### config.mk
export PLATFORM = asap7
export DESIGN_NAME = header_server_flat
export DESIGN_NICKNAME = d
export VERILOG_FILES = /design/src/rtl/header_server_pkg.sv /design/src/rtl/header_server_if.sv /design/src/rtl/header_nonce_ctr.sv /design/src/rtl/header_server.sv /design/src/flat_wrapper.sv
export SDC_FILE = /design/constraint.sdc
export NUM_CORES = 1
export LEC_CHECK = 0
export ABC_AREA = 1
export BUFFER_PORTS_ARGS = -buffer_cell BUFx2_ASAP7_75t_R
export CAP_MARGIN = 20
export CORE_ASPECT_RATIO = 1.75
export CORE_MARGIN = 1
export CORE_UTILIZATION = 53
export CORNER = TC
export DETAILED_ROUTE_END_ITERATION = 10
export MAX_ROUTING_LAYER = M5
export PLACE_DENSITY = 0.72
export SETUP_SLACK_MARGIN = 40.0
export SKIP_CTS_REPAIR_TIMING = 1
export SLEW_MARGIN = 10
export SYNTH_ARGS = -nofsm -noshare
export SYNTH_HDL_FRONTEND = slang
export SYNTH_SLANG_ARGS = --single-unit
### constraint.sdc
# times in ps, capacitances in fF
create_clock -name clk -period 385 [get_ports clk]
set_input_delay 19.25 -clock clk [delete_from_list [all_inputs] [get_ports clk]]
set_output_delay 19.25 -clock clk [all_outputs]
set_load 1 [all_outputs]
### src/rtl/header_server_pkg.sv
// Shared constants for the block-header server and the double-SHA-256 core:
// word map geometry, SHA-256 padding words for the second message block.
package header_server_pkg;

    localparam int ADDR_W         = 5;
    localparam int HDR_WORDS      = 20;
    localparam int HDR_NONCE_WORD = 19;
    localparam int HDR_NUM_BYTES  = 80;

    localparam logic [31:0] PAD_ONE = 32'h8000_0000;
    localparam logic [31:0] LEN_640 = 32'h0000_0280;

    localparam logic [ADDR_W-1:0] PAD_ONE_ADDR = ADDR_W'(HDR_WORDS);
    localparam logic [ADDR_W-1:0] LEN_ADDR     = '1;

    typedef enum logic {
        LD_IDLE,
        LD_LOADING
    } load_state_e;

    // Constant padding words of block 2; header addresses return zero here.
    function automatic logic [31:0] pad_word(input logic [ADDR_W-1:0] addr);
        logic [31:0] word;
        word = 32'h0;
        if (addr == PAD_ONE_ADDR) word = PAD_ONE;
        if (addr == LEN_ADDR)     word = LEN_640;
        return word;
    endfunction

    function automatic logic [31:0] byte_swap32(input logic [31:0] w);
        return {w[7:0], w[15:8], w[23:16], w[31:24]};
    endfunction

endpackage

### src/rtl/header_server_if.sv
// Word read bus between the double-SHA-256 core (master) and the header server (slave).
interface header_server_if;
    import header_server_pkg::*;

    logic              rq;
    logic [ADDR_W-1:0] addr;
    logic [31:0]       data;
    logic              rdy;

    modport master (output rq, output addr, input data, input rdy);
    modport slave  (input rq, input addr, output data, output rdy);

endinterface

### src/rtl/header_nonce_ctr.sv
// Nonce register: byte-lane load from the header stream, increment between
// hash attempts, and a sticky flag recording a 0xFFFFFFFF -> 0 roll-over.
module header_nonce_ctr (
    input  logic        clk,
    input  logic        rst_n,
    input  logic        byte_we,
    input  logic [1:0]  byte_lane,
    input  logic [7:0]  byte_in,
    input  logic        inc,
    input  logic        clr_wrap,
    output logic [31:0] nonce,
    output logic        wrap
);

    logic [31:0] nonce_q;
    logic        wrap_q;

    // NOTE: state registers use non-blocking assignments so every flop samples pre-edge values.
    always_ff @(posedge clk or negedge rst_n) begin
        if (!rst_n) begin
            nonce_q <= 32'h0;
            wrap_q  <= 1'b0;
        end else begin
            if (byte_we) begin
                nonce_q[{byte_lane, 3'b000} +: 8] <= byte_in;
            end else if (inc) begin
                nonce_q <= nonce_q + 32'd1;
            end

            if (clr_wrap) begin
                wrap_q <= 1'b0;
            end else if (inc && (&nonce_q)) begin
                wrap_q <= 1'b1;
            end
        end
    end

    assign nonce = nonce_q;
    assign wrap  = wrap_q;

endmodule

### src/rtl/header_server.sv
// Serves the 80-byte block header plus block-2 SHA-256 padding on the word read
// bus; loads the header byte-serially and owns the nonce counter.
module header_server
    import header_server_pkg::*;
#(
    parameter int NONCE_WORD = HDR_NONCE_WORD,
    parameter int HDR_BYTES  = HDR_NUM_BYTES
) (
    input  logic                    clk,
    input  logic                    rst_n,
    header_server_if.slave          bus,
    input  logic                    load_start,
    input  logic                    load_valid,
    input  logic [7:0]              load_byte,
    output logic                    header_valid,
    input  logic                    nonce_inc,
    output logic [31:0]             nonce,
    output logic                    nonce_wrap
);

    localparam int CNT_W    = $clog2(HDR_BYTES);
    localparam int RAM_BYTES = NONCE_WORD * 4;

    localparam logic [CNT_W-1:0]  LAST_BYTE  = CNT_W'(HDR_BYTES - 1);
    localparam logic [CNT_W-1:0]  NONCE_BASE = CNT_W'(RAM_BYTES);
    localparam logic [ADDR_W-1:0] NONCE_ADDR = ADDR_W'(NONCE_WORD);
    localparam logic [ADDR_W-1:0] HDR_END    = ADDR_W'(HDR_WORDS);

    load_state_e      state_q, state_d;
    logic [CNT_W-1:0] cnt_q, cnt_d;
    logic             header_valid_q, header_valid_d;
    logic             byte_wr;

    logic [7:0]       hdr_mem [RAM_BYTES];

    logic             nonce_we;
    logic             nonce_inc_ok;

    logic [31:0]      rd_word;
    logic             rd_stall;
    logic [CNT_W-1:0] rd_base;

    logic [31:0]      data_q;
    logic             rdy_q;

    // ------------------------------------------------------------------
    // Load engine
    // ------------------------------------------------------------------
    always_ff @(posedge clk or negedge rst_n) begin
        if (!rst_n) begin
            state_q        <= LD_IDLE;
            cnt_q          <= '0;
            header_valid_q <= 1'b0;
        end else begin
            state_q        <= state_d;
            cnt_q          <= cnt_d;
            header_valid_q <= header_valid_d;
        end
    end

    // NOTE: every output of this block gets a default first so no latch is inferred.
    always_comb begin
        state_d        = state_q;
        cnt_d          = cnt_q;
        header_valid_d = header_valid_q;
        byte_wr        = 1'b0;

        if (load_start) begin
            state_d        = LD_LOADING;
            cnt_d          = '0;
            header_valid_d = 1'b0;
        end else begin
            unique case (state_q)
                LD_IDLE: ;
                LD_LOADING: begin
                    if (load_valid) begin
                        byte_wr = 1'b1;
                        cnt_d   = cnt_q + CNT_W'(1);
                        if (cnt_q == LAST_BYTE) begin
                            state_d        = LD_IDLE;
                            header_valid_d = 1'b1;
                        end
                    end
                end
                default: state_d = LD_IDLE;
            endcase
        end
    end

    // NOTE: the header RAM is cleared on reset because stale bytes must never be served.
    always_ff @(posedge clk or negedge rst_n) begin
        if (!rst_n) begin
            for (int i = 0; i < RAM_BYTES; i++) begin
                hdr_mem[i] <= 8'h00;
            end
        end else if (byte_wr && (cnt_q < NONCE_BASE)) begin
            hdr_mem[cnt_q] <= load_byte;
        end
    end

    // ------------------------------------------------------------------
    // Nonce
    // ------------------------------------------------------------------
    assign nonce_we     = byte_wr && (cnt_q >= NONCE_BASE);
    assign nonce_inc_ok = nonce_inc && header_valid_q && !load_start;

    header_nonce_ctr u_nonce_ctr (
        .clk       (clk),
        .rst_n     (rst_n),
        .byte_we   (nonce_we),
        .byte_lane (cnt_q[1:0]),
        .byte_in   (load_byte),
        .inc       (nonce_inc_ok),
        .clr_wrap  (load_start),
        .nonce     (nonce),
        .wrap      (nonce_wrap)
    );

    // ------------------------------------------------------------------
    // Read bus
    // ------------------------------------------------------------------
    assign rd_base = CNT_W'({bus.addr, 2'b00});

    // Header words stall until a full load; padding words are always served.
    always_comb begin
        rd_word  = pad_word(bus.addr);
        rd_stall = 1'b0;
        if (bus.addr < HDR_END) begin
            rd_stall = !header_valid_q;
            if (bus.addr == NONCE_ADDR) begin
                rd_word = byte_swap32(nonce);
            end else begin
                rd_word = {hdr_mem[rd_base],
                           hdr_mem[rd_base + CNT_W'(1)],
                           hdr_mem[rd_base + CNT_W'(2)],
                           hdr_mem[rd_base + CNT_W'(3)]};
            end
        end
    end

    always_ff @(posedge clk or negedge rst_n) begin
        if (!rst_n) begin
            data_q <= 32'h0;
            rdy_q  <= 1'b0;
        end else if (bus.rq && !rd_stall) begin
            data_q <= rd_word;
            rdy_q  <= 1'b1;
        end else begin
            rdy_q  <= 1'b0;
        end
    end

    assign bus.data     = data_q;
    assign bus.rdy      = rdy_q;
    assign header_valid = header_valid_q;

endmodule

### src/flat_wrapper.sv
// flat-port wrapper written by rule: the top's interface ports become plain ports
module header_server_flat import header_server_pkg::*;
#(
    parameter int NONCE_WORD = HDR_NONCE_WORD,
    parameter int HDR_BYTES  = HDR_NUM_BYTES
)
  (clk, rst_n, load_start, load_valid, load_byte, header_valid, nonce_inc, nonce, nonce_wrap, bus_rq, bus_addr, bus_data, bus_rdy);
  header_server_if bus_i ();
  input  logic clk;
  input  logic rst_n;
  input  logic load_start;
  input  logic load_valid;
  input  logic [7:0] load_byte;
  output logic header_valid;
  input  logic nonce_inc;
  output logic [31:0] nonce;
  output logic nonce_wrap;
  input wire logic [$bits(bus_i.rq)-1:0] bus_rq;
  input wire logic [$bits(bus_i.addr)-1:0] bus_addr;
  output wire logic [$bits(bus_i.data)-1:0] bus_data;
  output wire logic [$bits(bus_i.rdy)-1:0] bus_rdy;
  assign bus_i.rq = bus_rq;
  assign bus_i.addr = bus_addr;
  assign bus_data = bus_i.data;
  assign bus_rdy = bus_i.rdy;
  header_server #(.NONCE_WORD(NONCE_WORD), .HDR_BYTES(HDR_BYTES)) u_core (.clk(clk), .rst_n(rst_n), .bus(bus_i), .load_start(load_start), .load_valid(load_valid), .load_byte(load_byte), .header_valid(header_valid), .nonce_inc(nonce_inc), .nonce(nonce), .nonce_wrap(nonce_wrap));
endmodule
; Word level (Yosys, flattened, before mapping)
; Index checks and enable logic that the tools add are counted.
[word_totals]
register_bits = 683
latchBits = 0
ram_bits = 0
romBits = 0
inputBits = 19
n_memories = 0
[classes]
add_sub_neg = 6
multipliers = 0
div_mod_pow = 0
order_cmp = 9
eq_ne = 4
shift = 2
mux = 40
bitwise = 5
n_reduce_logical = 18
[ops]
columns = op, count
row1 = bitwise mux 608 bit, 1
row2 = binary-select mux 8 bit (select 7 bit), 4
row3 = two-way mux 32 bit, 6
row4 = two-way mux 8 bit, 9
row5 = demux 8 bit (select 7 bit), 1
row6 = "greater-or-equal comparator 8 bit, second input constant", 5
row7 = NOT 7 -> 8 bit, 5
row8 = "adder 32 x 1 -> 32 bit, second input constant", 1
row9 = bitwise mux 32 bit, 1
row10 = AND reduction 32 bit, 1
row11 = "variable shift 8 x 7 -> 32 bit, first input constant", 1
row12 = variable part select 8 x 7 -> 32 bit, 1
row13 = two-way mux 7 bit, 3
row14 = "equality test 5 bit, second input constant", 3
row15 = two-way mux 1 bit, 15
row16 = "adder 7 x 1 -> 7 bit, second input constant", 2
row17 = "adder 7 x 2 -> 7 bit, second input constant", 2
row18 = nonzero test 2 bit, 5
row19 = "less-than comparator 8 x 1 -> 1 bit, second input constant", 1
row20 = "equality test 7 bit, second input constant", 1
row21 = "greater-or-equal comparator 7 bit, second input constant", 1
row22 = logical AND 1 bit, 7
row23 = "less-than comparator 7 bit, second input constant", 1
row24 = negator 5 -> 7 bit, 1
row25 = other kinds (4), 6

; Depth between registers and ports, before layout
; Gate-level depths: netlist (run 1).
[logic_depth]
ltp_word = 7
ltp_mapped = 12
ltp_nobuf = 9

; Hierarchy
; From an unflattened synthesis (run 1), not the netlist that was laid out.
[unflattened]
hier_cells = 4709
hier_area_um2 = 634.769
[by_module_without_submodules]
columns = mod, instances, cells_per_inst, area_each_um2
row1 = header_server, 1, 4397, 595.389
row2 = header_nonce_ctr, 1, 312, 39.381

; Worst setup path after synthesis (run 1)
; Ideal clock, no wire load.
[synth_timing]
path_type = reg2reg
from = reg u_core.cnt_q[5]
to = reg u_core.hdr_mem[257] in the netlist's numbering
arrival_ps = 326.7
t_required_ps = 356.7
setup_slack_ps = 29.9
stages_incl_launch_ff = 10
synth_period_minus_slack_ps = 355.1
cell_sequence = DFFASRHQNx1 > NAND2x2 > OAI21x1 > NAND2x2 > INVx8 > NAND2x2 > INVx3 > BUFx2 > AO21x1 > OAI21x1
[synth_between]
elab_chain_cells = 6
word_cells_on_any_way = 9
classes_between = 3 x order compare / 3 x mux / 1 x bitwise / 2 x reduce/logical
[synth_rtl]
columns = item, line
row1 = from (decl), header_server.sv:30  ; logic [CNT_W-1:0] cnt_q, cnt_d;
row2 = from (signal assigned), header_server.sv:56  ; cnt_q <= cnt_d;
row3 = NOT 7 -> 8 bit (not written as such), header_server.sv:97  ; hdr_mem[cnt_q] <= load_byte;
row4 = greater-or-equal comparator 8 bit (not written as such) or less-than comparator 8 x 1 -> 1 bit (tied branches), header_server.sv:97
row5 = logical AND 1 bit (not written as such), header_server.sv:97
row6 = two-way mux 8 bit (not written as such), header_server.sv:97
row7 = demux 8 bit (select 7 bit), header_server.sv:97
row8 = bitwise mux 608 bit, header_server.sv:97
row9 = "to (signal, indexed assignment)", header_server.sv:97
row10 = to (decl), header_server.sv:34  ; logic [7:0] hdr_mem [RAM_BYTES];
; Several ways; a longest one is shown, not always the timed one.
; A chain may end at the register's enable or synchronous reset.

; Final worst setup path (run 1)
[layout_timing]
from = reg u_core.cnt_q[1]
to = reg u_core.hdr_mem[433] in the netlist's numbering
; Same word-level chain as after synthesis.

==> metrics.csv, run 1 <==
stage,metric,value,unit
detailed_routing,drt-initial-drc-count,949,
job,drv_cap,0,
floorplan,die_h,44.7,um
floorplan,dieArea,1180,um^2
timing,fin_hold_ws,4.46,ps
outcome,status,"finished, violations left",
power_and_ir_drop,vdd_drop_max,3.38,mV
final_layout,final_cell_mix,"DFFASRHQNx1 (683), TIEHIx1 (683), AO21x1 (525)",
power_and_ir_drop,p_leak,469,nW
clocking,clk_latency,100,ps
grt,grt_pass1_wl,19800,um
placed_design,place_area,586,um^2
worst_setup_path,crit_path_top_delay_cell,DFFASRHQNx1,
detailed_routing,drt_wl_total,13400,um
worst_setup_path,worstPathMaxFanout,16,
grt,grt_max_degree,129,
worst_setup_path,cpPeakStageDelay,75,ps
timing,finalClockSkew,11.1,ps
grt,grt_pass1_vias,32500,
yosys,syn_inst,3708,
yosys,synth-seq-cells,683,
final_layout,areaGrowthSynthToFinish,10.4,%
timing,fmaxAchievable,2870,MHz
timing,worst_slew_pin_slew,386,ps
placed_design,io_buffers,85,
worst_setup_path,cp_common_cell,NOR2x1,
detailed_routing,wl_per_cell,2.83,um
clocking,cts-root-buf,BUFx8,
timing,slew_headroom,-20.5,%
floorplan,core_region_area,1030,um^2
clocking,numCtsBuffers,35,
grt,grt_usage,17.4,%
detailed_routing,drc_errors,0,
timing,drv_slew,73,
floorplan,rows,157,
timing,period_needed,348,ps
clocking,cts_buffer_depth,3,
power_and_ir_drop,power_density,6430,nW/um^2
power_and_ir_drop,p_total,0.00392,W
placed_design,dp_hpwl,8900,um
final_layout,diodes,0,
clocking,clk_pin_slew,21,ps
timing,hold_violations,0,
yosys,synth-main-ff-cell,DFFASRHQNx1,
yosys,avgSynthCellArea,0.149,um^2
worst_setup_path,worst_setup_path_end_kind,register,
timing,tns,0,ps
clocking,clkSinkCount,683,
final_layout,drive_gt1_share,16.7,%
yosys,syn_area,552,um^2
worst_setup_path,worstSetupPathType,register to register,
final_layout,design_area,609,um^2
timing,min_period_over_period,90.4,%
detailed_routing,num_vias,37600,
worst_setup_path,arrival,419,ps
final_layout,fillers,5349,
detailed_routing,vias_per_cell,7.93,
final_layout,nets,4430,
timing,finalSetupViolCount,0,
worst_setup_path,path_cells,INVx1 > NOR2x1 > NAND2x1 > NOR2x1 > AND2x2 > NOR2x1 > AO21x1,
clocking,tritoncts,built,
yosys,yosysSeqAreaShare,46.9,%
worst_setup_path,worstSetupStartpointType,register,
min_path,hold_class,input port to asynchronous set/reset pin,
floorplan,pin_count,86,
yosys,yosysWarnings,1,
floorplan,start_util,53.5,%
placed_design,gp_routability_congestion,0.704,
worst_setup_path,critPathRequiredTime,456,ps
yosys,synthDistinctLibCells,38,
yosys,async_reset_ff_share,100,%
detailed_routing,drt_pass1_iterations,4,
floorplan,die_w,26.4,um
clocking,htreeDepth,2,
placed_design,place_inst,4607,
grt,gr-total-overflow,0,
outcome,violations,max-slew violations,
final_layout,layout.cells.non_filler,4744,
detailed_routing,detail-route-antenna-nets,0,
timing,rsz0062_at_grt,yes,
## cells by family (layout without fill, tap and decap cells)
| family | count (synthesis) | after routing | synth area share [%] |
|---|---|---|---|
| compound gates | 1477 | 1477 | 29.4 |
| xor+xnor | 8 | 8 | 0.232 |
| buf+inv | 486 | 525 | 5.75 |
| flops | 683 | 683 | 46.9 |
| other cells | 1 | 683 | 0.00792 |
| simple gates | 1053 | 1054 | 17.7 |
## layout make-up
class,instances,area (um^2),share of cell area (%)
clock buffer,54,13.7,2.25
clock inverter,2,0.277,0.0455
inverter,205,9.74,1.60
multi-input combinational,2539,262,43.1
sequential,683,259,42.5
tap,314,9.16,1.50
tie,683,29.9,4.90
timing repair buffer,264,25.3,4.14
## path summary, 6_finish.rpt
check	start	depth (start not counted)	slack [ps]	endpoint
setup / recovery	u_core.cnt_q[1]	7	37	u_core.hdr_mem[433]
hold / removal	rst_n	5	4	u_core.hdr_mem[135]
setup reg to reg	u_core.cnt_q[1]	7	37	u_core.hdr_mem[433]
hold reg to reg	u_core.hdr_mem[161]	2	68	u_core.hdr_mem[161]
max in group asynchronous	rst_n	6	135	u_core.hdr_mem[433]
min in group clk	bus_addr[1]	6	7	u_core.bus.data[31]
## metrics by stage
| step | util [%] | setup WS [ps] |
|---|---|---|
| final | 59.0 | 36.8 |
| after global routing | 59.0 | 31.1 |
| after CTS | 58.1 | 14.6 |
| after detailed placement | 56.8 | 18.3 |
| after global placement | 56.8 | 22.4 |
| after floorplan | - | 35.3 |
## cell usage after synthesis, types with 2 or more instances
| cell type | count | area [um^2] |
|---|---|---|
| NOR3x1 | 12 | 1.92 |
| AOI211x1 | 48 | 8.40 |
| INVx1 | 191 | 8.35 |
| AND2x4 | 6 | 0.875 |
| INVx2 | 10 | 0.583 |
| AND3x1 | 15 | 1.31 |
| AND2x2 | 137 | 12.0 |
| AO21x2 | 18 | 1.84 |
| NOR2x2 | 31 | 4.52 |
| XOR2x2 | 7 | 1.12 |
| AO21x1 | 525 | 45.9 |
| OR3x1 | 9 | 0.787 |
| AO22x1 | 2 | 0.262 |
| AOI22x1 | 18 | 2.62 |
| NAND2x1 | 309 | 27.0 |
| NOR2x1 | 486 | 42.5 |
| NAND2x2 | 26 | 3.79 |
| BUFx3 | 43 | 3.76 |
| OA21x2 | 140 | 14.3 |
| NAND3x1 | 17 | 2.73 |
| OAI21x1 | 399 | 46.5 |
| BUFx2 | 215 | 15.7 |
| BUFx6f | 10 | 1.46 |
| AOI21x1 | 188 | 21.9 |
| BUFx4f | 12 | 1.40 |
| INVx3 | 2 | 0.146 |
| OAI22x1 | 136 | 19.8 |
| AO32x1 | 2 | 0.233 |
| AND4x1 | 3 | 0.306 |
| DFFASRHQNx1 | 683 | 259 |
## worst max-delay path: cells and delay by family (launching register included)
kind                   cells  cell delay (ps)
DFF                        1               75
buffers and inverters      1               30
and+or+nand+nor            5              190
AOI/OAI and AO/OA          1               19
## where the power goes
group	switching (W)	total (W)	leakage, nW	internal [W]
clock network	0.000718	0.00146	21.4	0.000745
registers	0.0000365	0.00186	135	0.00182
logic	0.000413	0.000598	312	0.000185
total	0.00117	0.00392	469	0.00275
## sequential cells by signal, summed over array words and instances, names as in the netlist
register	count
u_core.u_nonce_ctr.wrap	1
u_core.header_valid	1
u_core.cnt_q	7
u_core.state_q	1
u_core.bus.data	32
u_core.hdr_mem	608
u_core.bus.rdy	1
u_core.u_nonce_ctr.nonce	32
## routing by layer
| metal | routed length [um] | part of all wire, % | global-route usage [%] |
|---|---|---|---|
| M6 | 0 | 0 | - |
| M4 | 1420 | 11 | 1.82 |
| M3 | 7500 | 56 | 30.9 |
| M7 | 0 | 0 | - |
| M5 | 251 | 1.9 | 1.94 |
| M2 | 4270 | 32 | 29.9 |
Power figures use the tool's default switching activity.
==> inputs of run 2 (changes only) <==
Settings changed: HOLD_SLACK_MARGIN from default to 10.0.
==> metrics.csv, run 2 (synthesized netlist as in run 1, its figures left out) <==
stage,metric,value,unit
outcome,status,"finished, violations left",
outcome,violations,max-slew violations,
grt,gr-total-overflow,0,
power_and_ir_drop,p_seq_share,47.3,%
final_layout,fillers,5353,
worst_setup_path,cp_common_cell,NOR2x1,
timing,slew_headroom,-15.5,%
placed_design,io_buffers,85,
timing,tns,0,ps
worst_setup_path,path_buf_inv,1,
power_and_ir_drop,power_density,6430,nW/um^2
floorplan,start_util,53.5,%
worst_setup_path,crit_path_top_delay_cell,DFFASRHQNx1,
final_layout,areaGrowthSynthToFinish,10.5,%
final_layout,final_cell_mix,"DFFASRHQNx1 (683), TIEHIx1 (683), AO21x1 (525)",
detailed_routing,drt_wl_total,13500,um
floorplan,dieArea,1180,um^2
detailed_routing,wl_m3,7490,um
power_and_ir_drop,vdd_drop_max,3.37,mV
placed_design,gp_routability_congestion,0.704,
clocking,numCtsBuffers,35,
timing,finalClockSkew,10.4,ps
power_and_ir_drop,swShare,29.8,%
final_layout,drive_gt1_share,16.8,%
detailed_routing,vias_per_cell,7.92,
clocking,htreeDepth,2,
floorplan,rows,157,
clocking,clk_pin_slew,18,ps
worst_setup_path,path_delay_family,simple AND/OR/NAND/NOR gates,
power_and_ir_drop,p_int,0.00275,W
power_and_ir_drop,power_frac_comb,15.3,%
worst_setup_path,cp-endpoint,u_core.hdr_mem[177],
detailed_routing,wl_per_cell,2.83,um
detailed_routing,detail-route-antenna-nets,0,
worst_setup_path,critPathRequiredTime,457,ps
worst_setup_path,arrival,418,ps
worst_setup_path,rr_startpoint,u_core.cnt_q[1],
detailed_routing,route.m4.wl,1450,um
worst_setup_path,crit_start,u_core.cnt_q[1],
final_layout,nets,4437,
grt,grt_max_degree,129,
detailed_routing,m2_length,4270,um
worst_setup_path,rrSetupSlack,39,ps
worst_setup_path,r2r_end,u_core.hdr_mem[177],
timing,hold_violations,0,
grt,grt_pass1_wl,19800,um
grt,grt_pass1_vias,32500,
detailed_routing,drt_pass1_iterations,5,
floorplan,core_region_area,1030,um^2
power_and_ir_drop,p_total,0.00392,W
timing,period_needed,346,ps
worst_setup_path,worstSetupPathDepth,7,
power_and_ir_drop,p_leak,470,nW
detailed_routing,drt-initial-drc-count,994,
worst_setup_path,r2r_cells,7,
floorplan,die_h,44.7,um
worst_setup_path,cpPeakStageDelay,75,ps
clocking,clk_latency,99,ps
timing,drv_slew,70,
final_layout,largest-register,u_core.hdr_mem,
worst_setup_path,worstSetupStartpointType,register,
placed_design,dp_hpwl,8900,um
clocking,cts-root-buf,BUFx8,
grt,grt_usage,17.4,%
clocking,tritoncts,built,
detailed_routing,drc_errors,0,
timing,worst_slew_pin_slew,369,ps
worst_setup_path,worst_setup_path_end_kind,register,
timing,min_period_over_period,90.0,%
floorplan,pin_count,86,
timing,rsz0062_at_grt,yes,
job,drv_cap,0,
timing,finalSetupViolCount,0,
detailed_routing,num_vias,37600,
worst_setup_path,worstSetupPathType,register to register,
final_layout,diodes,0,
floorplan,die_w,26.4,um
power_and_ir_drop,clkPwrFrac,37.4,%
worst_setup_path,worstPathMaxFanout,16,
final_layout,largest_reg_flops,608,
clocking,cts_buffer_depth,3,
timing,fmaxAchievable,2890,MHz
min_path,hold_class,input port to register,
clocking,clkSinkCount,683,
power_and_ir_drop,switching_power,0.00117,W
worst_setup_path,path_cells,INVx1 > NOR2x1 > NAND2x1 > NOR2x1 > AND2x2 > NOR2x1 > AO21x1,
-- run 2: tightest hold or removal path: cells and delay by family --
kind	cells	cell delay, ps
buf+inv	4	84
compound gates	1	22
-- run 2: metal layers --
metal | GRT usage (%) | part of all wire (%) | vias to the layer above
M7 | - | 0 | -
M6 | - | 0 | 0
M1 | - | - | 13100
M4 | 1.82 | 11 | 159
M2 | 29.9 | 32 | 21800
M3 | 30.9 | 56 | 2533
M5 | 1.94 | 1.8 | 0
-- run 2: stage by stage --
step           instances  area (um^2)  hold slack (ps)  worst slack, ps  utilization [%]
5_1_grt             4751          610             11.5             31.1             59.1
2_1_floorplan       4390          583            -1.91             35.3                -
3_5_place_dp        4607          586             29.3             18.3             56.8
3_3_place_gp        4607          586             28.8             22.4             56.8
4_1_cts             4663          600            -83.6             14.6             58.1
6_report            4751          610             15.9             38.6             59.1
-- run 2: worst min path at each step --
stage	start	end	slack [ps]	cells past startpoint
2_1_floorplan	rst_n	u_core.bus.data[0]	-2	0
3_3_place_gp	rst_n	u_core.hdr_mem[198]	29	1
3_5_place_dp	rst_n	u_core.hdr_mem[198]	29	1
4_1_cts	rst_n	u_core.hdr_mem[167]	-84	1
5_1_grt	load_byte[1]	u_core.hdr_mem[1]	11	5
6_report	load_byte[1]	u_core.hdr_mem[1]	16	5
-- run 2: layout make-up --
class | count | area, um^2 | share of cell area [%]
Clock inverter | 2 | 0.277 | 0.0454
Tie cell | 683 | 29.9 | 4.90
Multi-Input combinational cell | 2539 | 262 | 43.0
Inverter | 205 | 9.74 | 1.60
Timing Repair Buffer | 271 | 25.8 | 4.22
Tap cell | 314 | 9.16 | 1.50
Clock buffer | 54 | 13.7 | 2.25
Sequential cell | 683 | 259 | 42.5
-- run 2: power by group through the flow --
stage | Combinational (W) | Sequential, W | Clock (W)
finish | 0.000600 | 0.00186 | 0.00146
floorplan | 0.000443 | 0.00190 | 0
CTS | 0.000586 | 0.00186 | 0.00147
global placement | 0.000583 | 0.00190 | 0
detailed placement | 0.000584 | 0.00190 | 0
global route | 0.000630 | 0.00186 | 0.00152
==> inputs of run 3 (changes only) <==
Settings changed: CORE_MARGIN 1 to 1.5, SKIP_CTS_REPAIR_TIMING 1 to default.
==> metrics.csv, run 3 (synthesized netlist as in run 1, its figures left out) <==
stage,metric,value,unit
outcome,status,finished clean,
clocking,htreeDepth,2,
floorplan,rows,157,
final_layout,final_cell_mix,"DFFASRHQNx1 (683), TIEHIx1 (683), AO21x1 (525)",
final_layout,areaGrowthSynthToFinish,11.1,%
clocking,cts-root-buf,BUFx8,
floorplan,start_util,53.5,%
final_layout,largest-register,u_core.hdr_mem,
detailed_routing,drt_pass1_iterations,4,
floorplan,die_h,45.7,um
clocking,clkSinkCount,683,
final_layout,fillers,5318,
worst_setup_path,critPathRequiredTime,455,ps
detailed_routing,drc_errors,0,
worst_setup_path,worstPathMaxFanout,18,
placed_design,io_buffers,85,
clocking,clk_latency,100,ps
worst_setup_path,worstSetupPathType,register to register,
floorplan,die_w,27.4,um
timing,fmaxAchievable,2870,MHz
grt,gr-total-overflow,0,
worst_setup_path,crit_path_top_delay_cell,DFFASRHQNx1,
worst_setup_path,path_delay_family,simple AND/OR/NAND/NOR gates,
grt,grt_max_degree,86,
timing,worst_slew_pin_slew,258,ps
timing,drv_slew,0,
worst_setup_path,r2r_cells,6,
timing,rsz0062_at_grt,yes,
power_and_ir_drop,p_leak,475,nW
worst_setup_path,path_cells,BUFx3 > AND4x1 > NAND2x2 > INVx3 > NAND2x1 > OAI21x1,
final_layout,largest_reg_flops,608,
timing,finalClockSkew,11.3,ps
floorplan,dieArea,1250,um^2
worst_setup_path,worstSetupPathDepth,6,
min_path,holdPathStages,5,
placed_design,dp_hpwl,8900,um
timing,period_needed,348,ps
detailed_routing,drt_wl_total,13400,um
final_layout,diodes,0,
clocking,numCtsBuffers,35,
detailed_routing,drt-initial-drc-count,977,
worst_setup_path,arrival,418,ps
grt,grt_usage,16.4,%
grt,grt_pass1_wl,20000,um
clocking,cts_buffer_depth,3,
final_layout,nets,4473,
timing,tns,0,ps
detailed_routing,wl_per_cell,2.80,um
detailed_routing,num_vias,37700,
timing,min_period_over_period,90.4,%
min_path,hold_class,input port to register,
clocking,clk_pin_slew,20,ps
worst_setup_path,cpPeakStageDelay,76,ps
power_and_ir_drop,power_density,6350,nW/um^2
detailed_routing,vias_per_cell,7.86,
worst_setup_path,path_buf_inv,2,
final_layout,drive_gt1_share,17.4,%
floorplan,pin_count,86,
power_and_ir_drop,p_total,0.00389,W
timing,slew_headroom,19.2,%
detailed_routing,detail-route-antenna-nets,0,
worst_setup_path,worstSetupStartpointType,register,
timing,finalSetupViolCount,0,
power_and_ir_drop,vdd_drop_max,3.53,mV
grt,grt_pass1_vias,32800,
placed_design,gp_routability_congestion,0.690,
clocking,tritoncts,built,
floorplan,core_region_area,1030,um^2
timing,hold_violations,0,
job,drv_cap,0,
worst_setup_path,worst_setup_path_end_kind,register,
-- run 3: changes by cell type in the layout (fill, tap and decap cells not counted), sizes merged --
cell | before | now
BUF | 325 | 352
NAND2 | 336 | 338
INV | 207 | 219
NOR2 | 517 | 518
CKINVDC | 0 | 2
-- run 3: path summary, 6_finish.rpt --
path / start / endpoint / slack, ps
min in group asynchronous: rst_n / u_core.hdr_mem[75] / 23
worst min-delay path: load_byte[3] / u_core.u_nonce_ctr.nonce[19] / 16
max in group asynchronous: rst_n / u_core.hdr_mem[202] / 223
worst max-delay path: u_core.cnt_q[5] / u_core.hdr_mem[37] / 37
worst min register to register: u_core.hdr_mem[73] / u_core.hdr_mem[73] / 68
worst max register to register: u_core.cnt_q[5] / u_core.hdr_mem[37] / 37
-- run 3: worst reg2reg max path, stage by stage (launching register included) --
cell and delay [ps]:
DFFASRHQNx1 76, BUFx3 32, AND4x1 63, NAND2x2 40, INVx3 41, NAND2x1 47
OAI21x1 22
-- run 3: metal layers --
metal	track usage (%)	routed length, um
M2	28.9	4410
M3	29.0	7470
M4	1.34	1390
M5	1.47	191
M6	-	0
M7	-	0
-- run 3: cell type report --
cell class / count / area [um^2] / area share (%)
Timing Repair inverter: 1 / 0.0583 / 0.00951
Multi-Input combinational cell: 2542 / 262 / 42.8
Sequential cell: 683 / 259 / 42.2
Tie cell: 683 / 29.9 / 4.87
Inverter: 205 / 9.75 / 1.59
Timing Repair Buffer: 303 / 28.9 / 4.71
Tap cell: 314 / 9.16 / 1.49
Clock buffer: 49 / 12.3 / 2.00
Clock inverter: 15 / 1.98 / 0.323
-- run 3: through the flow --
stage	area [um^2]	hold WS [ps]	worst slack (ps)	cells	utilization, %
floorplan	583	-1.91	35.3	4390	-
global placement	589	28.0	27.4	4630	57.0
detailed placement	589	27.8	23.7	4630	57.0
CTS	607	10.3	40.5	4740	58.8
global route	613	13.6	28.6	4795	59.4
finish	613	16.3	36.8	4795	59.4
-- run 3: power breakdown --
| part | internal (W) | leakage [nW] | switching (W) |
|---|---|---|---|
| clock | 0.000687 | 20.8 | 0.000748 |
| sequential | 0.00182 | 135 | 0.0000365 |
| combinational | 0.000189 | 318 | 0.000415 |
-- run 3: timing repair --
item / 4_1_cts / 5_1_grt
pin swaps: 4 / 21
setup endpoints to repair: 133 / 318
hold buffers: 41 / 0
hold endpoints to repair: 477 / 0
gates cloned: 1 / 4
setup buffers: 4 / 51
